The PDK used here is IHP SG13G2 with a modified .lib file: the timing, capacitance and power values were changed, while the .lef, .gds and wire RC files are unchanged. All results below are for the modified .lib, and differ from what the original PDK gives.

`config.mk`:
```
export PLATFORM = ihp-sg13g2
export DESIGN_NAME = fetch_stage
export DESIGN_NICKNAME = d
export VERILOG_FILES = /design/src/rtl/rv32_pkg.sv /design/src/rtl/if_id_reg.sv /design/src/rtl/fetch_stage.sv
export SDC_FILE = /design/constraint.sdc
export NUM_CORES = 1
export LEC_CHECK = 0
export BUFFER_PORTS_ARGS = -buffer_cell sg13g2_buf_2
export CORE_ASPECT_RATIO = 1.2
export CORE_UTILIZATION = 25
export DETAILED_ROUTE_END_ITERATION = 6
export LIB_FILES = /design/modified/sg13g2_stdcell_typ_1p20V_25C.lib
export PLACE_DENSITY_LB_ADDON = 0.12
export SKIP_CTS_REPAIR_TIMING = 1
export SYNTH_ARGS = -nofsm -noshare
export SYNTH_HDL_FRONTEND = slang
export SYNTH_SLANG_ARGS = --single-unit
export TNS_END_PERCENT = 20
```
`constraint.sdc`:
```
create_clock -name clk -period 2.9 [get_ports clk]
set_clock_uncertainty 0.05 [all_clocks]
set_input_delay 0.58 -clock clk [delete_from_list [all_inputs] [get_ports clk]]
set_output_delay 0.58 -clock clk [all_outputs]
set_load 0.05 [all_outputs]
```
`src/rtl/rv32_pkg.sv`:
```
// Shared RV32I pipeline definitions: widths, bubble encoding, opcodes, ALUop codes
// and the decode-field helpers used by the pipeline registers.
package rv32_pkg;

    localparam int          XLEN      = 32;
    localparam logic [31:0] NOP_INSTR = 32'h0000_0013;

    typedef logic [6:0] opcode_t;
    typedef logic [3:0] funct_t;

    localparam opcode_t OP_R      = 7'b0110011;
    localparam opcode_t OP_LOAD   = 7'b0000011;
    localparam opcode_t OP_IMM    = 7'b0010011;
    localparam opcode_t OP_STORE  = 7'b0100011;
    localparam opcode_t OP_BRANCH = 7'b1100011;

    typedef enum logic [1:0] {
        ALUOP_ADD    = 2'b00,
        ALUOP_BRANCH = 2'b01,
        ALUOP_RTYPE  = 2'b10
    } aluop_t;

    // ALUcontrol key: {instr[30], funct3}
    function automatic funct_t funct_of(input logic [31:0] instr);
        return {instr[30], instr[14:12]};
    endfunction

endpackage

```
`src/rtl/if_id_reg.sv`:
```
// Flushable, stallable pipeline register carrying a PC, an instruction and a valid bit.
// Flush overrides enable and loads a bubble.
module if_id_reg #(
    parameter int          W   = 32,
    parameter logic [31:0] NOP = 32'h0000_0013
) (
    input  logic          clk,
    input  logic          rst_n,
    input  logic          en,
    input  logic          flush,
    input  logic [W-1:0]  pc_d,
    input  logic [31:0]   instr_d,
    input  logic          valid_d,
    output logic [W-1:0]  pc_q,
    output logic [31:0]   instr_q,
    output logic          valid_q
);

    always_ff @(posedge clk or negedge rst_n) begin
        if (!rst_n) begin
            pc_q    <= '0;
            instr_q <= NOP;
            valid_q <= 1'b0;
        end else if (flush) begin
            pc_q    <= '0;
            instr_q <= NOP;
            valid_q <= 1'b0;
        end else if (en) begin
            pc_q    <= pc_d;
            instr_q <= instr_d;
            valid_q <= valid_d;
        end
    end

endmodule

```
`src/rtl/fetch_stage.sv`:
```
// Instruction fetch: PC register, imem address, IF/ID latch and decode fields.
// Redirect beats stall, stall beats advance.
module fetch_stage
    import rv32_pkg::*;
#(
    parameter int               XLEN      = rv32_pkg::XLEN,
    parameter logic [XLEN-1:0]  RESET_PC  = '0,
    parameter logic [31:0]      NOP_INSTR = rv32_pkg::NOP_INSTR
) (
    input  logic             clk,
    input  logic             rst_n,
    input  logic             stall,
    input  logic             branchTaken,
    input  logic [XLEN-1:0]  branchTarget,
    output logic [XLEN-1:0]  imemAddr,
    input  logic [31:0]      imemData,
    output logic [XLEN-1:0]  ifIdPc,
    output logic [31:0]      ifIdInstr,
    output logic             ifIdValid,
    output logic [6:0]       opcode,
    output logic [3:0]       funct,
    output logic [31:0]      fetchCount
);

    logic [XLEN-1:0] pc;
    logic            advance;

    assign advance  = ~stall & ~branchTaken;
    assign imemAddr = pc;

    always_ff @(posedge clk or negedge rst_n) begin
        if (!rst_n) begin
            pc         <= RESET_PC;
            fetchCount <= '0;
        end else if (branchTaken) begin
            pc <= {branchTarget[XLEN-1:2], 2'b00};
        end else if (advance) begin
            pc         <= pc + XLEN'(4);
            fetchCount <= fetchCount + 32'd1;
        end
    end

    if_id_reg #(
        .W   (XLEN),
        .NOP (NOP_INSTR)
    ) u_if_id (
        .clk     (clk),
        .rst_n   (rst_n),
        .en      (~stall | branchTaken),
        .flush   (branchTaken),
        .pc_d    (pc),
        .instr_d (imemData),
        .valid_d (1'b1),
        .pc_q    (ifIdPc),
        .instr_q (ifIdInstr),
        .valid_q (ifIdValid)
    );

    // Bubbles decode as all-zero so Control falls into its default case.
    assign opcode = ifIdValid ? opcode_t'(ifIdInstr[6:0]) : '0;
    assign funct  = ifIdValid ? funct_of(ifIdInstr) : '0;

endmodule

```
`ihp-sg13g2_excerpts/config.mk`:
```
# Excerpt of ihp-sg13g2/config.mk
# A value set with ?= is a default, which the design's own settings replace.
export DONT_USE_CELLS += \
sg13g2_lgcp_1 \
sg13g2_sighold \
sg13g2_slgcp_1 \
sg13g2_dfrbp_2
export IO_PLACER_V ?= Metal2
export IO_PLACER_H ?= Metal3
export MIN_ROUTING_LAYER    ?= Metal2
export MAX_ROUTING_LAYER    ?= Metal5
```
`ihp-sg13g2_excerpts/tech.lef`:
```
# Excerpt of ihp-sg13g2/lef/sg13g2_tech.lef
LAYER Metal2
  TYPE ROUTING ;
  DIRECTION VERTICAL ;
  PITCH 0.48 ;
  WIDTH 0.20 ;
END Metal2
LAYER Metal3
  TYPE ROUTING ;
  DIRECTION HORIZONTAL ;
  PITCH 0.42 ;
  WIDTH 0.20 ;
END Metal3
LAYER Metal4
  TYPE ROUTING ;
  DIRECTION VERTICAL ;
  PITCH 0.48 ;
  WIDTH 0.20 ;
END Metal4
LAYER Metal5
  TYPE ROUTING ;
  DIRECTION HORIZONTAL ;
  PITCH 0.42 ;
  WIDTH 0.20 ;
END Metal5
# Excerpt of ihp-sg13g2/lef/sg13g2_stdcell.lef
SITE CoreSite
  CLASS CORE ;
  SIZE 0.48 BY 3.78 ;
END CoreSite
```
`ihp-sg13g2_excerpts/setRC.tcl`:
```
# Excerpt of ihp-sg13g2/setRC.tcl
# Resistance in kohm and capacitance in pF, per um of wire. Final timing uses extracted values instead.
set_layer_rc -layer Metal2 -resistance 2.53519E-03 -capacitance 1.69121E-04
set_layer_rc -layer Metal3 -resistance 1.54329E-03 -capacitance 1.82832E-04
set_layer_rc -layer Metal4 -resistance 6.31424E-04 -capacitance 1.66454E-04
set_layer_rc -layer Metal5 -resistance 6.84051E-04 -capacitance 8.57431E-05
set_wire_rc -signal -resistance 2.07259E-03 -capacitance 1.73072E-04
set_wire_rc -clock -resistance 2.48603E-03 -capacitance 1.44812E-04
```
`ihp-sg13g2_excerpts/modified/cells.lib`:
```
/* Modified .lib (not the original IHP SG13G2 values) */
/* An excerpt, not the whole library; the values are the modified ones that the flow read. Cells:
   for some kinds of gate, the type with the most instances after synthesis of the first run. Some
   cells of the worst setup path after synthesis of the first run are included. Some of that path's
   arcs have their delay table, with only the index points near the path's slews and loads. The
   other tables are samples, cut to their first index points. Other cells, attributes and tables are
   omitted. */
/* /design/modified/sg13g2_stdcell_typ_1p20V_25C.lib (modified) */
library (sg13g2_stdcell_typ_1p20V_25C) {
  delay_model : table_lookup;
  capacitive_load_unit (1,pf);
  leakage_power_unit : "1pW";
  time_unit : "1ns";
  voltage_unit : "1V";
  input_threshold_pct_fall : 50;
  input_threshold_pct_rise : 50;
  nom_voltage : 1.2;
  output_threshold_pct_fall : 50;
  output_threshold_pct_rise : 50;
  slew_lower_threshold_pct_fall : 20;
  slew_lower_threshold_pct_rise : 20;
  slew_upper_threshold_pct_fall : 80;
  slew_upper_threshold_pct_rise : 80;
  power_lut_template (POWER_7x7ds1) {
    variable_1 : input_transition_time;
    variable_2 : total_output_net_capacitance;
  }
  lu_table_template (TIMING_DELAY_7x7ds1) {
    variable_1 : input_net_transition;
    variable_2 : total_output_net_capacitance;
  }
  power_lut_template (passive_POWER_7x1ds1) {
    variable_1 : input_transition_time;
  }
  cell (sg13g2_a21oi_1) {
    area : 9.072;
    cell_leakage_power : 108.753;
    pin (Y) {
      direction : "output";
      function : "!((A1*A2)+B1)";
      timing () {
        related_pin : "A1";
        timing_sense : negative_unate;
        timing_type : combinational;
        cell_rise (TIMING_DELAY_7x7ds1) {
          index_1 ("0.0186, 0.0966");
          index_2 ("0.001, 0.0234");
          values ( \
            "0.0511321, 0.194786", \
            "0.0791861, 0.230167" \
          );
        }
      }
      internal_power () {
        related_pin : "B1";
        rise_power (POWER_7x7ds1) {
          index_1 ("0.0186, 0.0966, 0.174");
          index_2 ("0.001, 0.0234, 0.039");
          values ( \
            "0.00273393, 0.0032794, 0.00322908", \
            "0.00266146, 0.00297601, 0.00303457", \
            "0.0028492, 0.00288269, 0.00295523" \
          );
        }
      }
    }
    pin (A1) {
      direction : "input";
      capacitance : 0.00325503;
    }
    pin (A2) {
      direction : "input";
      capacitance : 0.00329345;
    }
    pin (B1) {
      direction : "input";
      capacitance : 0.00310855;
    }
  }
  cell (sg13g2_and2_1) {
    area : 9.072;
    cell_leakage_power : 125.225;
    pin (X) {
      direction : "output";
      function : "(A*B)";
      timing () {
        related_pin : "A";
        timing_sense : positive_unate;
        timing_type : combinational;
        cell_rise (TIMING_DELAY_7x7ds1) {
          index_1 ("0.0186, 0.0966, 0.174");
          index_2 ("0.001, 0.0234, 0.039");
          values ( \
            "0.0543639, 0.110767, 0.146604", \
            "0.0807595, 0.137961, 0.173735", \
            "0.098081, 0.15596, 0.191919" \
          );
        }
      }
    }
    pin (A) {
      direction : "input";
      capacitance : 0.00193235;
    }
    pin (B) {
      direction : "input";
      capacitance : 0.00192745;
    }
  }
  cell (sg13g2_buf_1) {
    area : 7.2576;
    cell_leakage_power : 81.6346;
    pin (X) {
      direction : "output";
      function : "A";
      timing () {
        related_pin : "A";
        timing_sense : positive_unate;
        timing_type : combinational;
        cell_rise (TIMING_DELAY_7x7ds1) {
          index_1 ("0.0966, 0.174, 0.3294");
          index_2 ("0.001, 0.0234");
          values ( \
            "0.0945907, 0.17012", \
            "0.118318, 0.194688", \
            "0.151515, 0.231083" \
          );
        }
      }
    }
    pin (A) {
      direction : "input";
      capacitance : 0.00192388;
    }
  }
  cell (sg13g2_dfrbpq_1) {
    area : 48.9888;
    cell_leakage_power : 285.889;
    pin (Q) {
      direction : "output";
      function : "IQ";
      timing () {
        related_pin : "CLK";
        timing_sense : non_unate;
        timing_type : rising_edge;
        cell_rise (TIMING_DELAY_7x7ds1) {
          index_1 ("0.0186, 0.0966");
          index_2 ("0.039, 0.0648");
          values ( \
            "0.275467, 0.350212", \
            "0.315259, 0.389632" \
          );
        }
      }
    }
    pin (CLK) {
      direction : "input";
      capacitance : 0.00227114;
      internal_power () {
        rise_power (passive_POWER_7x1ds1) {
          index_1 ("0.0186, 0.0966, 0.174");
          values ( \
            "0.0146922, 0.0141785, 0.0142136" \
          );
        }
      }
    }
    pin (D) {
      direction : "input";
      capacitance : 0.00116409;
    }
    pin (RESET_B) {
      direction : "input";
      capacitance : 0.00417106;
    }
    ff (IQ,IQN) {
      clear : "RESET_B'";
      clocked_on : "CLK";
      next_state : "D";
    }
  }
  cell (sg13g2_inv_1) {
    area : 5.4432;
    cell_leakage_power : 35.2818;
    pin (Y) {
      direction : "output";
      function : "!(A)";
      timing () {
        related_pin : "A";
        timing_sense : negative_unate;
        timing_type : combinational;
        cell_fall (TIMING_DELAY_7x7ds1) {
          index_1 ("0.0186, 0.0966, 0.174");
          index_2 ("0.001, 0.0234, 0.039");
          values ( \
            "0.0188896, 0.0685408, 0.101278", \
            "0.0377, 0.111957, 0.147708", \
            "0.0478865, 0.1443, 0.186363" \
          );
        }
      }
    }
    pin (A) {
      direction : "input";
      capacitance : 0.00263805;
    }
  }
  cell (sg13g2_nand2_1) {
    area : 7.2576;
    cell_leakage_power : 83.683;
    pin (Y) {
      direction : "output";
      function : "!(A*B)";
      timing () {
        related_pin : "A";
        timing_sense : negative_unate;
        timing_type : combinational;
        cell_rise (TIMING_DELAY_7x7ds1) {
          index_1 ("0.0186, 0.0966");
          index_2 ("0.001, 0.0234");
          values ( \
            "0.0156754, 0.0599336", \
            "0.0301569, 0.089364" \
          );
        }
      }
      internal_power () {
        related_pin : "B";
        rise_power (POWER_7x7ds1) {
          index_1 ("0.0186, 0.0966, 0.174");
          index_2 ("0.001, 0.0234, 0.039");
          values ( \
            "0.00262787, 0.00282663, 0.00279338", \
            "0.00242235, 0.00264324, 0.00265024", \
            "0.00257908, 0.00256016, 0.00261015" \
          );
        }
      }
    }
    pin (A) {
      direction : "input";
      capacitance : 0.0026262;
    }
    pin (B) {
      direction : "input";
      capacitance : 0.00271009;
    }
  }
  cell (sg13g2_nor2_1) {
    area : 7.2576;
    cell_leakage_power : 72.1434;
    pin (Y) {
      direction : "output";
      function : "!(A+B)";
      timing () {
        related_pin : "B";
        timing_sense : negative_unate;
        timing_type : combinational;
        cell_rise (TIMING_DELAY_7x7ds1) {
          index_1 ("0.0186, 0.0966");
          index_2 ("0.039, 0.0648");
          values ( \
            "0.180584, 0.284328", \
            "0.205367, 0.309511" \
          );
        }
      }
    }
    pin (A) {
      direction : "input";
      capacitance : 0.00231092;
    }
    pin (B) {
      direction : "input";
      capacitance : 0.00221849;
    }
  }
  cell (sg13g2_o21ai_1) {
    area : 9.072;
    cell_leakage_power : 143.103;
    pin (Y) {
      direction : "output";
      function : "!((A1+A2)*B1)";
      timing () {
        related_pin : "A1";
        timing_sense : negative_unate;
        timing_type : combinational;
        cell_rise (TIMING_DELAY_7x7ds1) {
          index_1 ("0.0186, 0.0966, 0.174");
          index_2 ("0.001, 0.0234, 0.039");
          values ( \
            "0.0802098, 0.268352, 0.397181", \
            "0.114418, 0.307238, 0.436406", \
            "0.136661, 0.340518, 0.470159" \
          );
        }
      }
    }
    pin (A1) {
      direction : "input";
      capacitance : 0.00262981;
    }
    pin (A2) {
      direction : "input";
      capacitance : 0.00260567;
    }
    pin (B1) {
      direction : "input";
      capacitance : 0.00250351;
    }
  }
  cell (sg13g2_or4_1) {
    area : 14.5152;
    cell_leakage_power : 76.9476;
    pin (X) {
      direction : "output";
      function : "(A+B+C+D)";
      timing () {
        related_pin : "A";
        timing_sense : positive_unate;
        timing_type : combinational;
        cell_rise (TIMING_DELAY_7x7ds1) {
          index_1 ("0.0186, 0.0966");
          index_2 ("0.001, 0.0234");
          values ( \
            "0.0601195, 0.1221", \
            "0.0984607, 0.160305" \
          );
        }
      }
    }
    pin (A) {
      direction : "input";
      capacitance : 0.00292427;
    }
    pin (B) {
      direction : "input";
      capacitance : 0.00282178;
    }
    pin (C) {
      direction : "input";
      capacitance : 0.00278476;
    }
    pin (D) {
      direction : "input";
      capacitance : 0.00269199;
    }
  }
  cell (sg13g2_tielo) {
    area : 7.2576;
    cell_leakage_power : 39.9151;
    pin (L_LO) {
      direction : "output";
      function : "0";
    }
  }
  cell (sg13g2_xor2_1) {
    area : 14.5152;
    cell_leakage_power : 149.702;
    pin (X) {
      direction : "output";
      function : "(A^B)";
      timing () {
        related_pin : "A";
        timing_sense : non_unate;
        timing_type : combinational;
        cell_rise (TIMING_DELAY_7x7ds1) {
          index_1 ("0.0186, 0.0966");
          index_2 ("0.001, 0.0234");
          values ( \
            "0.0387593, 0.12584", \
            "0.0576441, 0.147686" \
          );
        }
      }
    }
    pin (A) {
      direction : "input";
      capacitance : 0.00511329;
    }
    pin (B) {
      direction : "input";
      capacitance : 0.00457069;
    }
  }
}
```
(results with the modified .lib)
# Word level (Yosys, flattened, before mapping)
# Cells that the tools add are included.
totals:
  register_bits: 129
  inputBits: 68
  out_inout_bits: 140
  word_cells: 24
classes:
  n_addsub: 2
  muxes: 10
  n_bitwise: 4
  reduce_logical: 3
op_table:
  columns: ["cell", "n"]
  rows:
  - ["32-bit 2-to-1 mux", 6]
  - ["32-bit by 1-bit adder with 32-bit output (second input constant)", 1]
  - ["32-bit by 3-bit adder with 32-bit output (second input constant)", 1]
  - ["7-bit 2-to-1 mux", 1]
  - ["4-bit 2-to-1 mux", 1]
  - ["2-bit nonzero test", 2]
  - ["1-bit 2-to-1 mux", 2]
  - ["1-bit inverter", 2]
  - ["2-bit AND reduction", 1]
  - ["1-bit AND", 1]
  - ["1-bit bitwise OR", 1]

# Longest topological paths before layout
# Gate-level depths: netlist of the first run.
logic_depth:
  word_depth: 4
  depth_mapped: 7
  ltp_nobuf: 5

# Cells and area by module
# Synthesis of the first run repeated with hierarchy kept, for this count alone.
unflattened:
  cells_unflattened: 611
  area_unflattened_um2: 11399.8
modules_own_cells:
  columns: ["module", "n_inst", "cells_per_inst", "area_each_um2", "seq_area_each_um2"]
  rows:
  - ["fetch_stage", 1, 326, 5844.1, 3037.3]
  - ["if_id_reg", 1, 285, 5555.7, 3184.3]

# Worst setup path before layout of the first run
# Ideal clock, no wire load.
synth_path:
  path_kind: "flip-flop to output port"
  from: "register u_if_id.valid_q"
  to: "output opcode[0]"
  arrival_ns: 0.794
  required_ns: 2.270
  slack_ns: 1.476
  path_stages_with_launch: 4
  n_path_buf: 1
  path_cell_list: "dfrbpq_1 > buf_1 > inv_1 > nor2_1"
synth_between:
  elab_chain_cells: 1
synth_lines:
  columns: ["element", "line_no", "text"]
  rows:
  - ["from (decl)", "if_id_reg.sv:16", "output logic valid_q"]
  - ["from (signal assigned)", "if_id_reg.sv:31", "valid_q <= valid_d;"]
  - ["7-bit 2-to-1 mux", "fetch_stage.sv:60", "assign opcode = ifIdValid ? opcode_t'(ifIdInstr[6:0]) : '0;"]
  - ["to (decl)", "fetch_stage.sv:20", "output logic [6:0] opcode,"]
# No other way between the ends.

# Final worst setup path of the first run
layout_path:
  from: "register u_if_id.valid_q"
  to: "output funct[2]"
layout_between:
  elab_chain_cells: 1
layout_lines:
  columns: ["element", "line_no", "text"]
  rows:
  - ["4-bit 2-to-1 mux", "fetch_stage.sv:61", "assign funct = ifIdValid ? funct_of(ifIdInstr) : '0;"]
  - ["to (decl)", "fetch_stage.sv:21", "output logic [3:0] funct,"]
# No other way between the ends.

# Cells and area after synthesis of the first run, for the excerpt's cell types
synth_cell_usage:
  columns: ["cell_type", "n", "total_area_um2"]
  rows:
  - ["dfrbpq_1", 126, 6172.6]
  - ["nand2_1", 110, 798.3]
  - ["a21oi_1", 63, 571.5]
  - ["xor2_1", 31, 450.0]
  - ["o21ai_1", 29, 263.1]
  - ["buf_1", 26, 188.7]
  - ["nor2_1", 17, 123.4]
  - ["and2_1", 16, 145.2]
  - ["inv_1", 10, 54.4]
  - ["or4_1", 1, 14.5]
  - ["tielo", 1, 7.3]
  - ["other types (18)", 172, 2057.5]
  - ["all cells", 602, 10846.5]

# Cell delays on the worst setup path before layout of the first run
# Ideal clock, no wire load.
synth_path_start:
  path_kind: "flip-flop to output port"
  launch_clock_arrival_ns: 0.0000
synth_arcs:
  columns: ["cell_type", "pins", "edges", "input_slew_ns", "fanout", "output_load_pF", "cell_delay_ns", "t_out_ns"]
  rows:
  - ["dfrbpq_1", "CLK -> Q", "rise -> rise", 0.0000, 2, 0.0520, 0.3035, 0.3035]
  - ["buf_1", "A -> X", "rise -> rise", 0.2262, 9, 0.0182, 0.1889, 0.4924]
  - ["inv_1", "A -> Y", "rise -> fall", 0.0983, 4, 0.0098, 0.0672, 0.5596]
  - ["nor2_1", "B -> Y", "fall -> rise", 0.0479, 1, 0.0500, 0.2342, 0.7938]
synth_capture:
  arrival_ns: 0.7938
  required_ns: 2.2700
  slack_ns: 1.4762

(results with the modified .lib)
==> results of run 1 <==
-- kinds of logic (layout without fill, tap and decap cells) --
family | after synthesis | in the layout | share of synthesized area
AO/OA/AOI/OAI | 93 | 93 | 0.0781
XOR/XNOR | 61 | 61 | 0.0816
buffers and inverters | 54 | 330 | 0.0473
flip-flops | 126 | 126 | 0.569
other | 1 | 2 | 0.000669
AND/OR/NAND/NOR | 267 | 267 | 0.223
-- final cells by class --
cell class	instances	area (um2)	share of cell area
sequential	126	6170	0.433
multi-input combinational	421	4150	0.292
timing repair buffer	269	2320	0.163
clock buffer	51	1520	0.107
inverter	10	54.4	0.00382
tie	2	14.5	0.00102
-- registers in the layout, summed over array words and instances, names as in the netlist --
name,cells
u_if_id.instr_q,32
imemAddr,30
u_if_id.pc_q,31
u_if_id.valid_q,1
fetchCount,32
-- worst paths after layout --
check                                       startpoint                           to  slack [ns]  cells after the start
max                        u_if_id.valid_q$_DFFE_PN0P_                     funct[2]        1.17                      3
min                         fetchCount[31]$_DFFE_PN0P_   fetchCount[31]$_DFFE_PN0P_        0.21                      1
max reg2reg                    imemAddr[7]$_DFFE_PN0P_     imemAddr[17]$_DFFE_PN0P_        1.63                      6
min reg2reg                 fetchCount[31]$_DFFE_PN0P_   fetchCount[31]$_DFFE_PN0P_        0.21                      1
max in group asynchronous                        rst_n   fetchCount[26]$_DFFE_PN0P_        1.58                      4
min in group asynchronous                        rst_n  u_if_id.pc_q[4]$_DFFE_PN0P_        0.62                      2
-- per-stage QoR --
step | util | instance area [um2] | setup slack (ns) | std cells
global route | 0.337 | 14200 | 1.07 | 879
finish | 0.337 | 14200 | 1.17 | 879
detailed placement | 0.301 | 12700 | 1.04 | 828
CTS | 0.337 | 14200 | 1.15 | 879
global placement | 0.301 | 12700 | 1.06 | 828
floorplan | - | 10900 | 1.48 | 603
-- cell usage in the layout (no fill, tap or decap), drive strengths merged, types with 9 or more instances in the layout --
cell type | synthesis | routed
xor2 | 31 | 31
buf | 44 | 320
and2 | 16 | 16
a21oi | 63 | 63
nor2 | 17 | 17
nand4 | 15 | 15
nand3 | 17 | 17
dfrbpq | 126 | 126
nand2 | 111 | 111
and4 | 10 | 10
inv | 10 | 10
o21ai | 29 | 29
nand2b | 59 | 59
nor4 | 9 | 9
nor3 | 9 | 9
xnor2 | 30 | 30
-- power by group --
group          internal (mW)  switching [mW]
clock                   1.87           0.594
sequential              3.32          0.0831
combinational          0.209           0.372
-- metal layers --
| metal | vias to the layer above | GRT usage | routed length (um) | part of all wire |
|---|---|---|---|---|
| Metal2 | 2313 | 0.145 | 14000 | 0.52 |
| Metal1 | 2645 | - | - | - |
| Metal4 | 0 | 0 | 201 | 0.0075 |
| Metal5 | - | 0 | 0 | 0 |
| Metal3 | 38 | 0.101 | 12500 | 0.47 |
-- worst max-delay path, stage by stage (launching register included) --
cell      delay [ns]
dfrbpq_1        0.26
buf_1           0.18
and2_1          0.09
buf_2           0.16
==> out/qor.yml, run 1 <==
cts_buffers: 49
die_y_um: 263
cp-start-kind: "flop"
max_freq_ghz: 0.578
drt_iter0_drc: 205
setup_viol: 0
fillCellCount: 2805
htree_levels: 5
grt_pass1_vias: 5520
cap_violations: 0
initial_core_util: 0.257
vdd_ir_drop_max_mv: 5.00
ys_types: 29
via_per_inst: 5.68
synth_commonest_cells: "126 x dfrbpq_1, 110 x nand2_1, 63 x a21oi_1"
synth_flop_cell: "dfrbpq_1"
min_period_ns: 1.73
synth_sequential_area_ratio: 0.569
path_max_fanout: 7
rsz0062_at_grt: "no"
tns_ns: 0
grt_pass1_wl_um: 40200
arrival_ns: 1.10
status: "complete, but fails checks"
track_usage: 0.0603
tightestPinTransition_ns: 0.332
synthTopCellsByArea: "dfrbpq_1 57%, nand2_1 7.4%, a21oi_1 5.3%"
first_pass_iters: 4
slew_viol_final: 0
cts_buffer_depth: 3
core_um2: 42300
grt_max_degree: 17
rows: 59
hold_viol_final: 0
die_area_um2: 59300
num_vias: 4996
hold_path_class: "reg -> reg"
overflow: 0
drt.antenna.violating_nets: 0
place.detailed.hpwl_um: 21100
area_growth_pct: 31.3
period_share: 0.596
io_pins: 208
crit_type: "reg -> out"
p_leak_nw: 1270
yosysMostFrequentCell: "dfrbpq_1"
drive_above_1_share: 0.308
drc: 0
clk_transition_reported_paths_ns: 0.03
wirelength_um: 26800
yosysTopAreaCellShare: 0.569
fin_hold_ws_ns: 0.208
taps: 0
drv_fanout: 1
report.power.total_mw: 6.45
grt_antenna_before_repair: 0
yosysTopAreaCell: "dfrbpq_1"
n_antenna_cell: 0
cts.sinks: 126
yosys_warnings: 1
die_width_um: 225
place.gp.congestion: 0.551
max_slew_margin: 0.868
avgRoutedWirePerCell_um: 30.5
avgSynthCellArea_um2: 18.0
ys_seq_elements: 126
synth_area_um2: 10800
cts-root-buf: "buf_8"
final_nets: 947
power_density_nw_per_um2: 453
synth_cells: 602
port-buffer-count: 203
crit_required_ns: 2.27
clock_latency_ns: 0.40
end_kind: "output port"
failed_checks: "max-fanout violations"
cts_tree: "built"
Power figures use the tool's default switching activity.
==> inputs of run 2 (changes only) <==
==> constraint.sdc (replaced) <==
create_clock -name clk -period 1.66 [get_ports clk]
set_clock_uncertainty 0.05 [all_clocks]
set_input_delay 0.332 -clock clk [delete_from_list [all_inputs] [get_ports clk]]
set_output_delay 0.332 -clock clk [all_outputs]
set_load 0.05 [all_outputs]
(results with the modified .lib)
==> run 2 against run 1 <==
Net effect: the flow still finishes with violations (max-fanout violations); final area up 0.46%; die area unchanged; combinational power up 76%; flip-flop and latch count unchanged; power up 75%; first-iteration DRC count up 3.9%; largest cell class unchanged; largest power group unchanged.
==> out/qor.yml, run 2 (synthesis results as in run 1) <==
crit_required_ns: 1.28  # was 2.27 ns
min_period_ns: 1.44
fillCellCount: 2790  # was 2805
drt_iter0_drc: 213  # was 205
path_max_fanout: 7  # unchanged
design_area_um2: 14300  # was 14200 um2
num_vias: 4956  # was 4996
place.gp.congestion: 0.550  # was 0.551
initial_core_util: 0.257  # unchanged
cp-start-kind: "flop"  # unchanged
final_nets: 954  # was 947
end_kind: "output port"  # unchanged
htree_levels: 5  # unchanged
cts.sinks: 126  # unchanged
port-buffer-count: 203  # unchanged
period_share: 0.870
drive_above_1_share: 0.315  # was 0.308
wirelength_um: 27000  # was 26800 um
tns_ns: 0  # unchanged
layout_setup_ws_ns: 0.215  # was 1.17 ns
track_usage: 0.0609  # was 0.0603
cts-root-buf: "buf_8"  # unchanged
grt_antenna_before_repair: 0  # unchanged
core_um2: 42300  # unchanged
max_slew_margin: 0.875  # was 0.868
reg_top3: "fetchCount x32, u_if_id.instr_q x32, u_if_id.pc_q x31"  # unchanged
arrival_ns: 1.06  # was 1.10 ns
overflow: 0  # unchanged
final_cell_mix: "215 x buf_2, 126 x dfrbpq_1, 110 x nand2_1"  # was 207 x buf_2, 126 x dfrbpq_1, 110 x nand2_1
die_y_um: 263  # unchanged
tightestPinTransition_ns: 0.313  # was 0.332 ns
use_metal3: 0.102  # was 0.101
use_metal4: 0  # unchanged
min_path_cells: 3  # was 1
vdd_ir_drop_max_mv: 7.44  # was 5.00 mV
via_per_inst: 5.59  # was 5.68
avgRoutedWirePerCell_um: 30.5  # about the same
dpl.cell_count: 835  # was 828
grt_pass1_wl_um: 40600  # was 40200 um
grt_pass1_vias: 5503  # was 5520
first_pass_iters: 4  # unchanged
n_antenna_cell: 0  # unchanged
power_density_nw_per_um2: 788  # was 453 nW/um2
pre_cts_slack_ns: 0.248  # was 1.04 ns
die_width_um: 225  # unchanged
io_pins: 208  # unchanged
die_area_um2: 59300  # unchanged
fin_cells: 886  # was 879
drc: 0  # unchanged
fin_util: 0.338  # was 0.337
setup_viol: 0  # unchanged
place.detailed.hpwl_um: 21400  # was 21100 um
reg2regPathDepth: 6  # unchanged
drt.antenna.violating_nets: 0  # unchanged
clock_latency_ns: 0.40  # about the same
drv_fanout: 1  # unchanged
slew_viol_final: 0  # unchanged
gr-usage-metal2: 0.145  # about the same
dpl-instance-area_um2: 12800  # was 12700 um2
hold_path_class: "in -> reg"  # was reg -> reg
cts_buffers: 49  # unchanged
rows: 59  # unchanged
max_freq_ghz: 0.692
status: "complete, but fails checks"  # unchanged
r2r_setup_slack_ns: 0.37  # was 1.63 ns
taps: 0  # unchanged
cts_tree: "built"  # unchanged
crit_type: "reg -> out"  # unchanged
p_leak_nw: 1270  # about the same
final_common_cell: "buf_2"  # unchanged
cts_buffer_depth: 3  # unchanged
cap_violations: 0  # unchanged
rsz0062_at_grt: "no"  # unchanged
failed_checks: "max-fanout violations"  # unchanged
busiest_layer: "Metal2"  # unchanged
clk_transition_reported_paths_ns: 0.03  # about the same
grt_max_degree: 17  # unchanged
area_growth_pct: 31.9  # was 31.3%
hold_viol_final: 0  # unchanged
-- run 2: changes by cell type in the layout (fill, tap and decap cells not counted), sizes merged --
cell and delta:
buf +7
-- run 2: path summary, 6_finish.rpt --
kind,endpoint,startpoint
min in group asynchronous,u_if_id.pc_q[18]$_DFFE_PN0P_,rst_n
max in group asynchronous,fetchCount[28]$_DFFE_PN0P_,rst_n
max reg2reg,imemAddr[19]$_DFFE_PN0P_,imemAddr[7]$_DFFE_PN0P_
min reg2reg,fetchCount[31]$_DFFE_PN0P_,fetchCount[31]$_DFFE_PN0P_
max,funct[0],u_if_id.valid_q$_DFFE_PN0P_
min,imemAddr[30]$_DFFE_PN0P_,branchTarget[30]
-- run 2: layout make-up --
cell class	instances	area (um2)	share of cell area
flip-flops and latches	126	6170	0.431
multi-input cells	421	4150	0.290
repair buffers	276	2390	0.167
clock buffers	51	1520	0.106
inverters	10	54.4	0.00380
tie cells	2	14.5	0.00101
-- run 2: power by group --
group          total, mW  switching (mW)  internal [mW]
Clock               4.31            1.04           3.27
Combinational       1.02           0.648          0.369
Sequential          5.95           0.150           5.80
-- run 2: metrics by stage --
step	total power [mW]	hold WS [ns]
floorplan	6.61	0.240
global placement	7.02	0.204
detailed placement	7.03	0.205
CTS	11.4	0.0159
global route	11.6	0.00893
finish	11.3	0.0543
-- run 2: critical path: stages (launching register included) --
cell and delay [ns]:
dfrbpq_1 0.25, buf_1 0.17, and2_1 0.09, buf_2 0.16
-- run 2: metal layers --
metal / vias up / routed length, um
Metal1: 2668 / -
Metal2: 2265 / 14300
Metal3: 23 / 12700
Metal4: 0 / 81
Metal5: - / 0
